<file path="config.mk">
export PLATFORM = asap7
export DESIGN_NAME = dec_key_scanner_flat
export DESIGN_NICKNAME = d
export VERILOG_FILES = /design/src/rtl/dec_key_scanner_pkg.sv /design/src/rtl/dec_key_scanner_if.sv /design/src/rtl/dec_onehot_to_bcd.sv /design/src/rtl/dec_key_scanner.sv /design/src/flat_wrapper.sv
export SDC_FILE = /design/constraint.sdc
export NUM_CORES = 1
export LEC_CHECK = 0
export BUFFER_PORTS_ARGS = -buffer_cell BUFx4_ASAP7_75t_R
export CAP_MARGIN = 20
export CORE_MARGIN = 1
export CORE_UTILIZATION = 50
export CORNER = BC
export DETAILED_ROUTE_END_ITERATION = 10
export MAX_ROUTING_LAYER = M5
export PLACE_DENSITY = 0.7
export SYNTH_ARGS = -nofsm -noshare
export SYNTH_HDL_FRONTEND = slang
export SYNTH_SLANG_ARGS = --single-unit
</file>
<file path="constraint.sdc">
# times in ps, capacitances in fF
create_clock -name clk -period 319 [get_ports clk]
set_clock_uncertainty 15 [all_clocks]
set_input_delay 15.95 -clock clk [delete_from_list [all_inputs] [get_ports clk]]
set_output_delay 15.95 -clock clk [all_outputs]
set_load 1 [all_outputs]
</file>
<file path="src/rtl/dec_key_scanner_pkg.sv">
// Shared types and constants for the decimal key scanner.
package dec_key_scanner_pkg;

    localparam int unsigned KEY_W   = 10;
    localparam int unsigned DIGIT_W = 4;

    typedef enum logic [1:0] {
        IDLE,
        DEBOUNCE,
        HELD
    } scan_state_t;

    // Clearing the lowest set bit leaves something only when two or more bits are set.
    function automatic logic is_multi(input logic [KEY_W-1:0] k);
        return (k & (k - KEY_W'(1))) != '0;
    endfunction

    function automatic logic is_onehot(input logic [KEY_W-1:0] k);
        return (k != '0) && !is_multi(k);
    endfunction

endpackage

</file>
<file path="src/rtl/dec_key_scanner_if.sv">
// Digit output stream: FIFO head, valid/ready handshake and occupancy.
interface dec_key_scanner_if #(
    parameter int unsigned FIFO_DEPTH = 4
);
    import dec_key_scanner_pkg::*;

    logic [DIGIT_W-1:0]          digit_out;
    logic                        digit_valid;
    logic                        digit_ready;
    logic [$clog2(FIFO_DEPTH):0] fifo_count;

    modport master (
        output digit_out,
        output digit_valid,
        output fifo_count,
        input  digit_ready
    );

    modport slave (
        input  digit_out,
        input  digit_valid,
        input  fifo_count,
        output digit_ready
    );

endinterface

</file>
<file path="src/rtl/dec_onehot_to_bcd.sv">
// One-hot decimal key to BCD; anything that is not exactly one-hot maps to 0.
module dec_onehot_to_bcd
    import dec_key_scanner_pkg::*;
(
    input  logic [KEY_W-1:0]   onehot,
    output logic [DIGIT_W-1:0] bcd
);

    always_comb begin
        bcd = '0;
        if (is_onehot(onehot)) begin
            for (int unsigned i = 0; i < KEY_W; i++) begin
                if (onehot[i]) bcd = DIGIT_W'(i);
            end
        end
    end

endmodule

</file>
<file path="src/rtl/dec_key_scanner.sv">
// Debounced decimal key scanner feeding a first-word fall-through BCD digit FIFO.
module dec_key_scanner
    import dec_key_scanner_pkg::*;
#(
    parameter int unsigned DEBOUNCE_CYCLES = 4,
    parameter int unsigned FIFO_DEPTH      = 4
) (
    input  logic               clk,
    input  logic               rst,
    input  logic [KEY_W-1:0]   key_in,
    dec_key_scanner_if.master  dig,
    output logic               overflow,
    output logic               multi_key
);

    localparam int unsigned AW       = $clog2(FIFO_DEPTH);
    localparam logic [7:0]  CNT_LAST = 8'(DEBOUNCE_CYCLES - 1);
    localparam logic [AW:0] FULL     = (AW + 1)'(FIFO_DEPTH);

    scan_state_t        state;
    logic [KEY_W-1:0]   captured;
    logic [7:0]         cnt;
    logic [DIGIT_W-1:0] bcd;

    logic [DIGIT_W-1:0] mem [FIFO_DEPTH];
    logic [AW-1:0]      wr_ptr;
    logic [AW-1:0]      rd_ptr;
    logic [AW:0]        count;
    logic               push;
    logic               pop;
    logic               full;
    logic               accept;

    dec_onehot_to_bcd u_bcd (
        .onehot (captured),
        .bcd    (bcd)
    );

    assign push   = (state == DEBOUNCE) && (key_in == captured) && (cnt == CNT_LAST);
    assign full   = (count == FULL);
    assign pop    = (count != '0) && dig.digit_ready;
    // A pop on the same edge frees the slot, so a push into a full FIFO still lands.
    assign accept = push && (!full || pop);

    always_ff @(posedge clk) begin
        if (rst) begin
            state    <= IDLE;
            cnt      <= '0;
            captured <= '0;
        end else begin
            case (state)
                IDLE: begin
                    if (is_onehot(key_in)) begin
                        captured <= key_in;
                        cnt      <= '0;
                        state    <= DEBOUNCE;
                    end
                end
                DEBOUNCE: begin
                    if (key_in != captured)  state <= IDLE;
                    else if (cnt == CNT_LAST) state <= HELD;
                    else                      cnt   <= cnt + 8'd1;
                end
                HELD: begin
                    if (key_in == '0) state <= IDLE;
                end
                default: state <= IDLE;
            endcase
        end
    end

    always_ff @(posedge clk) begin
        if (rst) begin
            wr_ptr    <= '0;
            rd_ptr    <= '0;
            count     <= '0;
            overflow  <= 1'b0;
            multi_key <= 1'b0;
        end else begin
            if (accept) wr_ptr <= wr_ptr + AW'(1);
            if (pop)    rd_ptr <= rd_ptr + AW'(1);
            case ({accept, pop})
                2'b10:   count <= count + (AW + 1)'(1);
                2'b01:   count <= count - (AW + 1)'(1);
                default: count <= count;
            endcase
            overflow  <= push && full && !pop;
            multi_key <= is_multi(key_in);
        end
    end

    always_ff @(posedge clk) begin
        if (accept) mem[wr_ptr] <= bcd;
    end

    assign dig.digit_out   = mem[rd_ptr];
    assign dig.digit_valid = (count != '0);
    assign dig.fifo_count  = count;

endmodule

</file>
<file path="src/flat_wrapper.sv">
// flat-port wrapper written by rule: the top's interface ports become plain ports
module dec_key_scanner_flat import dec_key_scanner_pkg::*;
#(
    parameter int unsigned DEBOUNCE_CYCLES = 4,
    parameter int unsigned FIFO_DEPTH      = 4
)
  (clk, rst, key_in, overflow, multi_key, dig_digit_out, dig_digit_valid, dig_fifo_count, dig_digit_ready);
  dec_key_scanner_if #(.FIFO_DEPTH(FIFO_DEPTH)) dig_i ();
  input  logic clk;
  input  logic rst;
  input  logic [KEY_W-1:0] key_in;
  output logic overflow;
  output logic multi_key;
  output wire logic [$bits(dig_i.digit_out)-1:0] dig_digit_out;
  output wire logic [$bits(dig_i.digit_valid)-1:0] dig_digit_valid;
  output wire logic [$bits(dig_i.fifo_count)-1:0] dig_fifo_count;
  input wire logic [$bits(dig_i.digit_ready)-1:0] dig_digit_ready;
  assign dig_digit_out = dig_i.digit_out;
  assign dig_digit_valid = dig_i.digit_valid;
  assign dig_fifo_count = dig_i.fifo_count;
  assign dig_i.digit_ready = dig_digit_ready;
  dec_key_scanner #(.DEBOUNCE_CYCLES(DEBOUNCE_CYCLES), .FIFO_DEPTH(FIFO_DEPTH)) u_core (.clk(clk), .rst(rst), .key_in(key_in), .dig(dig_i), .overflow(overflow), .multi_key(multi_key));
endmodule
</file>
==> results.ini, run 1 <==
[status]
status=finished clean

[drt]
drt_drc_violations_left=0
final_antenna_net_count=0
total_via_count_after_detailed_routing=3098
first_iter_violations=96
totalWireLength_microns=761
avgRoutedWirePerCell_microns=1.69
vias_per_instance=6.88
detail_route.first_pass.iterations=3

[placement]
place_area_sq_um=45.3
final_estimated_routing_congestion_in_global_placement=0.550
numPlacedInstances=421
place.port_buffers=22
place_hpwl_microns=562

[yosys]
ys_seq_area_frac=0.311
yosysMostFrequentCell=DFFHQNx1_ASAP7_75t_R
netlist-cell-type-count=41
async_flop_share=0
netlist.top_cell.by_area=DFFHQNx1_ASAP7_75t_R
ys_warn_count=1
synth.ff_latch_count=47
mappedNetlistArea_sq_um=44.1
synth.top_cells.by_count=DFFHQNx1_ASAP7_75t_R, NAND2x1_ASAP7_75t_R, INVx1_ASAP7_75t_R
synth_top_cell_area_share=0.311
syn_nets=371
post_synth.cell_area_avg_sq_um=0.123
synth_ff_type=DFFHQNx1_ASAP7_75t_R
synthCells=358
leading_cell_types_by_total_area_after_synthesis=DFFHQNx1_ASAP7_75t_R, NAND2x1_ASAP7_75t_R, OA21x2_ASAP7_75t_R

[sta]
slew_violations=0
timing.final.crit_share=0.876
final_hold_viol_count=0
rsz0062_at_grt=false
slew_headroom=0.619
max_slew.worst_pin.slew_ps=122
fin_tns_setup_ps=0
timing.final.setup_violations=0
fmax_mhz=3580
post-route-min-period_ps=279

[global_routing]
grt_start_max_net_pins=27
grtUsageTotal=0.0984
first_global_vias=2949
global_route_wire_length_before_repair_microns=1290
globalRouteOverflowTotal=0

[clocking]
tritoncts=built
max-clock-path-buffers=2
clock_tree.htree_level_count=2
clock-sinks=47
cts_inserted_buffers=5
clk_pin_slew_ps=32
cts.hold.buffers_added=21
clock-root-buffer=BUFx2_ASAP7_75t_R
cts_post_setup_buffers_inserted=0
cts.repair.resized=0
clk-insertion-delay-late_ps=42

[worst_setup_path]
max_stage_delay_ps=66
timing.critical_path.required_ps=336
worstPathBufferInverterCount=0
critPathKind=reg2reg
path_cells=AO22x1 > OR4x1 > OR4x2 > OR5x1 > NAND2x1 > OA21x2
crit_path_top_delay_cell=DFFHQNx1_ASAP7_75t_R
timing.critical_path.arrival_ps=297
crit_fanout=10
startpoint_type=register
worst_setup_ep_type=register
critPathTopFamily=simple AND/OR/NAND/NOR gates

[power_and_ir_drop]
power.density_cell_area_nw_per_um2=9380
ir_drop_v=0.00311
static-leakage-power_nw=32.3
power_uw=449

[layout]
diodes=0
drive_above_1_share=0.351
finish.utilization=0.559
post_route_insts_no_fill=450
layout-area-overhead-vs-synth_pct=8.66
finalNetCount=394
postLayoutCellArea_sq_um=47.9

[die]
floorplan.die.width_microns=11.4
start_util=0.514
area_of_the_die_sq_um=130
core_region_area_sq_um=85.8
core.rowCount=34
number_of_ports_placed_on_the_die_boundary=23
chipHeight_microns=11.4

[min_path]
hp_class=in2reg

[job]
cap_viol_max_count=0

[layout by cell type (no fill, tap or decap), types with 4 or more instances in the layout]
| master | netlist | final |
|---|---|---|
| DFFHQNx1_ASAP7_75t_R | 47 | 47 |
| NAND2x1_ASAP7_75t_R | 43 | 43 |
| INVx1_ASAP7_75t_R | 35 | 35 |
| BUFx2_ASAP7_75t_R | 13 | 27 |
| OA21x2_ASAP7_75t_R | 23 | 23 |
| BUFx4_ASAP7_75t_R | 0 | 22 |
| AO21x1_ASAP7_75t_R | 20 | 20 |
| OA211x2_ASAP7_75t_R | 20 | 20 |
| NOR2x1_ASAP7_75t_R | 17 | 17 |
| OR3x1_ASAP7_75t_R | 14 | 14 |
| OR4x1_ASAP7_75t_R | 13 | 13 |
| AND3x1_ASAP7_75t_R | 13 | 13 |
| AND2x2_ASAP7_75t_R | 10 | 10 |
| AND4x1_ASAP7_75t_R | 10 | 10 |
| OAI21x1_ASAP7_75t_R | 5 | 5 |
| OR2x2_ASAP7_75t_R | 5 | 5 |
| OR5x1_ASAP7_75t_R | 4 | 4 |
| AO22x1_ASAP7_75t_R | 4 | 4 |
| XOR2x2_ASAP7_75t_R | 4 | 4 |
| OR4x2_ASAP7_75t_R | 4 | 4 |
| AO32x1_ASAP7_75t_R | 4 | 4 |
| BUFx3_ASAP7_75t_R | 3 | 4 |
[metal layers]
| metal | wire (microns) | vias to the layer above | track usage |
|---|---|---|---|
| M1 | - | 1299 | - |
| M2 | 318 | 1681 | 0.175 |
| M3 | 391 | 102 | 0.158 |
| M4 | 37 | 16 | 0.0160 |
| M5 | 14 | 0 | 0.0166 |
| M6 | 0 | 0 | - |
| M7 | 0 | - | - |
[metrics by stage]
step / setup WS (ps) / hold slack [ps]
after floorplan: 73.9 / 12.0
after global placement: 47.9 / 23.5
after global routing: 35.8 / 0.0765
after CTS: 42.2 / 0.451
final: 39.6 / 0.756
after detailed placement: 44.7 / 23.5
[worst reg2reg max path, stage by stage, from the launching register on]
cell	delay (ps)
DFFHQNx1_ASAP7_75t_R	66
AO22x1_ASAP7_75t_R	30
OR4x1_ASAP7_75t_R	26
OR4x2_ASAP7_75t_R	39
OR5x1_ASAP7_75t_R	60
NAND2x1_ASAP7_75t_R	17
OA21x2_ASAP7_75t_R	17
[flip-flops by register name, summed over array words and instances, names as in the netlist, named ones only]
register and count:
u_core.state 2, u_core.overflow 1, u_core.cnt 8, u_core.dig.fifo_count 3, u_core.rd_ptr 2, u_core.multi_key 1
u_core.wr_ptr 2, u_core.captured 10, u_core.mem 16
[kinds of logic (layout without fill, tap and decap cells)]
group | after synthesis | count (layout) | share of synthesized area
adder cells (fa/ha/maj) | 2 | 2 | 0.00595
flip-flops | 47 | 47 | 0.311
AO/OA/AOI/OAI | 92 | 92 | 0.234
AND/OR/NAND/NOR | 142 | 142 | 0.303
buffers and inverters | 66 | 90 | 0.112
XOR/XNOR | 9 | 9 | 0.0337
[final cells by class]
cell class              count  area, sq um
multi-input cells         245         25.5
fillers                   446         37.8
inverters                  35         1.53
well taps                  68         1.98
clock buffers               8         1.11
flip-flops and latches     47         13.7
repair buffers             47         4.13
[where the power goes]
group	total (mW)	internal, mW	switching, mW
clock	0.162	0.0884	0.0736
sequential	0.228	0.225	0.00389
combinational	0.0589	0.0327	0.0262
[path summary, 6_finish.rpt]
check,from,end,slack (ps),cells past startpoint
setup / recovery,u_core.captured[5]$_SDFFE_PP0P_,u_core.mem[1][2]$_DFFE_PP_,40,6
hold / removal,key_in[7],u_core.captured[7]$_SDFFE_PP0P_,0.8,3
setup reg to reg,u_core.captured[5]$_SDFFE_PP0P_,u_core.mem[1][2]$_DFFE_PP_,40,6
hold reg to reg,u_core.mem[3][1]$_DFFE_PP_,u_core.mem[3][1]$_DFFE_PP_,31,2
No activity file was read; power rests on OpenSTA's default activity.
==> run 2: changes to the inputs <==
- PLACE_DENSITY: 0.7 -> 0.68
==> run 2 against run 1 <==
Against the previous run: sequential share of layout area grew 0.14 points; first-iteration DRC count down 17%; sequential power is essentially flat; count of clock-buffer cells in the layout decreased by 3; flip-flop and latch count did not move; worst setup slack better by 3.9 ps; via count grew 1.7%; total power fell by 10%; critical path depth unchanged; clock power shrank 30%; critical endpoint is now u_core.mem[1][1]$_DFFE_PP_.
==> results.ini, run 2 (synthesis results as in run 1) <==
[status]
status=finished clean  ; unchanged

[worst_setup_path]
timing.critical_path.arrival_ps=297  ; about the same
path_cells=XNOR2x1 > OR3x2 > OR4x2 > OR5x1 > NAND2x1 > OA21x2  ; was AO22x1 > OR4x1 > OR4x2 > OR5x1 > NAND2x1 > OA21x2
max_stage_delay_ps=62  ; was 66 ps
timing.critical_path.required_ps=340  ; was 336 ps
crit_fanout=9  ; was 10
crit_path_top_delay_cell=DFFHQNx1_ASAP7_75t_R  ; unchanged
worst_setup_ep_type=register  ; unchanged
startpoint_type=register  ; unchanged
critPathKind=reg2reg  ; unchanged

[global_routing]
grtUsageTotal=0.0984  ; about the same
first_global_vias=2944  ; was 2949
global_route_wire_length_before_repair_microns=1290  ; about the same
grt_start_max_net_pins=27  ; unchanged
globalRouteOverflowTotal=0  ; unchanged

[layout]
largestRegisters=u_core.mem (16), u_core.captured (10), u_core.cnt (8)  ; unchanged
layout.cells.most_common_list=DFFHQNx1_ASAP7_75t_R, NAND2x1_ASAP7_75t_R, INVx1_ASAP7_75t_R  ; unchanged
drive_above_1_share=0.356  ; was 0.351
diodes=0  ; unchanged
finish.utilization=0.556  ; was 0.559
postLayoutCellArea_sq_um=47.7  ; was 47.9 sq um
mostFrequentLayoutCell=DFFHQNx1_ASAP7_75t_R  ; unchanged
register_with_the_most_flip_flops=u_core.mem  ; unchanged
layout-area-overhead-vs-synth_pct=8.13  ; was 8.66%
number_of_flip_flops_in_the_largest_register=16  ; unchanged
finalNetCount=397  ; was 394

[clocking]
clock-root-buffer=BUFx2_ASAP7_75t_R  ; unchanged
tritoncts=built  ; unchanged
cts.repair.resized=0  ; unchanged
cts.hold.buffers_added=24  ; was 21
clock-sinks=47  ; unchanged
clk-insertion-delay-late_ps=44  ; was 42 ps
cts_post_setup_buffers_inserted=0  ; unchanged
clk_pin_slew_ps=38  ; was 32 ps
cts_inserted_buffers=5  ; unchanged
max-clock-path-buffers=2  ; unchanged
clock_tree.htree_level_count=2  ; unchanged

[placement]
place_hpwl_microns=557  ; was 562 microns
place_area_sq_um=45.3  ; unchanged
final_estimated_routing_congestion_in_global_placement=0.542  ; was 0.550
place.port_buffers=22  ; unchanged
place_ws_ps=46.4  ; was 44.7 ps

[die]
start_util=0.514  ; unchanged
chipHeight_microns=11.4  ; unchanged
floorplan.die.width_microns=11.4  ; unchanged
number_of_ports_placed_on_the_die_boundary=23  ; unchanged
core.rowCount=34  ; unchanged
core_region_area_sq_um=85.8  ; unchanged
area_of_the_die_sq_um=130  ; unchanged

[sta]
timing.final.setup_violations=0  ; unchanged
post-route-min-period_ps=276  ; was 279 ps
fmax_mhz=3630  ; was 3580 MHz
setup_slack_ps=43.4  ; was 39.6 ps
slew_violations=0  ; unchanged
timing.final.crit_share=0.864  ; was 0.876
fin_tns_setup_ps=0  ; unchanged
slew_headroom=0.637  ; was 0.619
rsz0062_at_grt=false  ; unchanged
final_hold_viol_count=0  ; unchanged
max_slew.worst_pin.slew_ps=116  ; was 122 ps

[power_and_ir_drop]
ir_drop_v=0.00234  ; was 0.00311 V
power.density_cell_area_nw_per_um2=8440  ; was 9380 nW/um^2
static-leakage-power_nw=31.9  ; was 32.3 nW

[drt]
detail_route.first_pass.iterations=4  ; was 3
drt_drc_violations_left=0  ; unchanged
final_antenna_net_count=0  ; unchanged
avgRoutedWirePerCell_microns=1.68  ; was 1.69 microns
total_via_count_after_detailed_routing=3152  ; was 3098
totalWireLength_microns=763  ; was 761 microns
first_iter_violations=80  ; was 96
vias_per_instance=6.96  ; was 6.88

[min_path]
hp_class=in2reg  ; unchanged

[job]
cap_viol_max_count=0  ; unchanged

-- run 2: through the flow --
stage | hold WS, ps | instances | total power [mW]
global placement | 23.4 | 421 | 0.291
CTS | 2.24 | 453 | 0.404
global route | 0.939 | 453 | 0.412
floorplan | 12.0 | 358 | 0.278
finish | 2.61 | 453 | 0.403
detailed placement | 23.4 | 421 | 0.291
-- run 2: final timing paths --
kind	slack, ps	start	endpoint	depth (start not counted)
worst max register to register	43	u_core.captured[3]$_SDFFE_PP0P_	u_core.mem[1][1]$_DFFE_PP_	6
worst min-delay path	3	dig_digit_ready	u_core.dig.fifo_count[2]$_SDFFE_PP0P_	5
worst min register to register	31	u_core.mem[0][3]$_DFFE_PP_	u_core.mem[0][3]$_DFFE_PP_	2
worst max-delay path	43	u_core.captured[3]$_SDFFE_PP0P_	u_core.mem[1][1]$_DFFE_PP_	6
-- run 2: area by class of cell --
class,count,area (sq um)
clock buffers,5,0.365
clock inverters,3,0.292
fillers,451,38.1
inverters,35,1.53
multi-input cells,245,25.5
flip-flops and latches,47,13.7
well taps,68,1.98
repair buffers,50,4.34
-- run 2: metal layers --
layer / up-vias / share of wire / GRT usage / routed length, microns
M1: 1306 / - / - / -
M2: 1720 / 0.42 / 0.171 / 322
M3: 111 / 0.50 / 0.161 / 382
M4: 15 / 0.058 / 0.0182 / 44
M5: 0 / 0.017 / 0.0142 / 13
M6: 0 / 0 / - / 0
M7: - / 0 / - / 0
-- run 2: critical path: cells and delay by family, from the launching register on --
| kind | cells | cell delay, ps |
|---|---|---|
| xor gates and xnor gates | 1 | 27 |
| and+or+nand+nor | 4 | 143 |
| DFF | 1 | 62 |
| AOI/OAI and AO/OA | 1 | 17 |
-- run 2: power breakdown --
| group | switching, mW | internal (mW) | total (mW) |
|---|---|---|---|
| logic | 0.0262 | 0.0333 | 0.0595 |
| registers | 0.00399 | 0.225 | 0.229 |
| clock network | 0.0844 | 0.0299 | 0.114 |
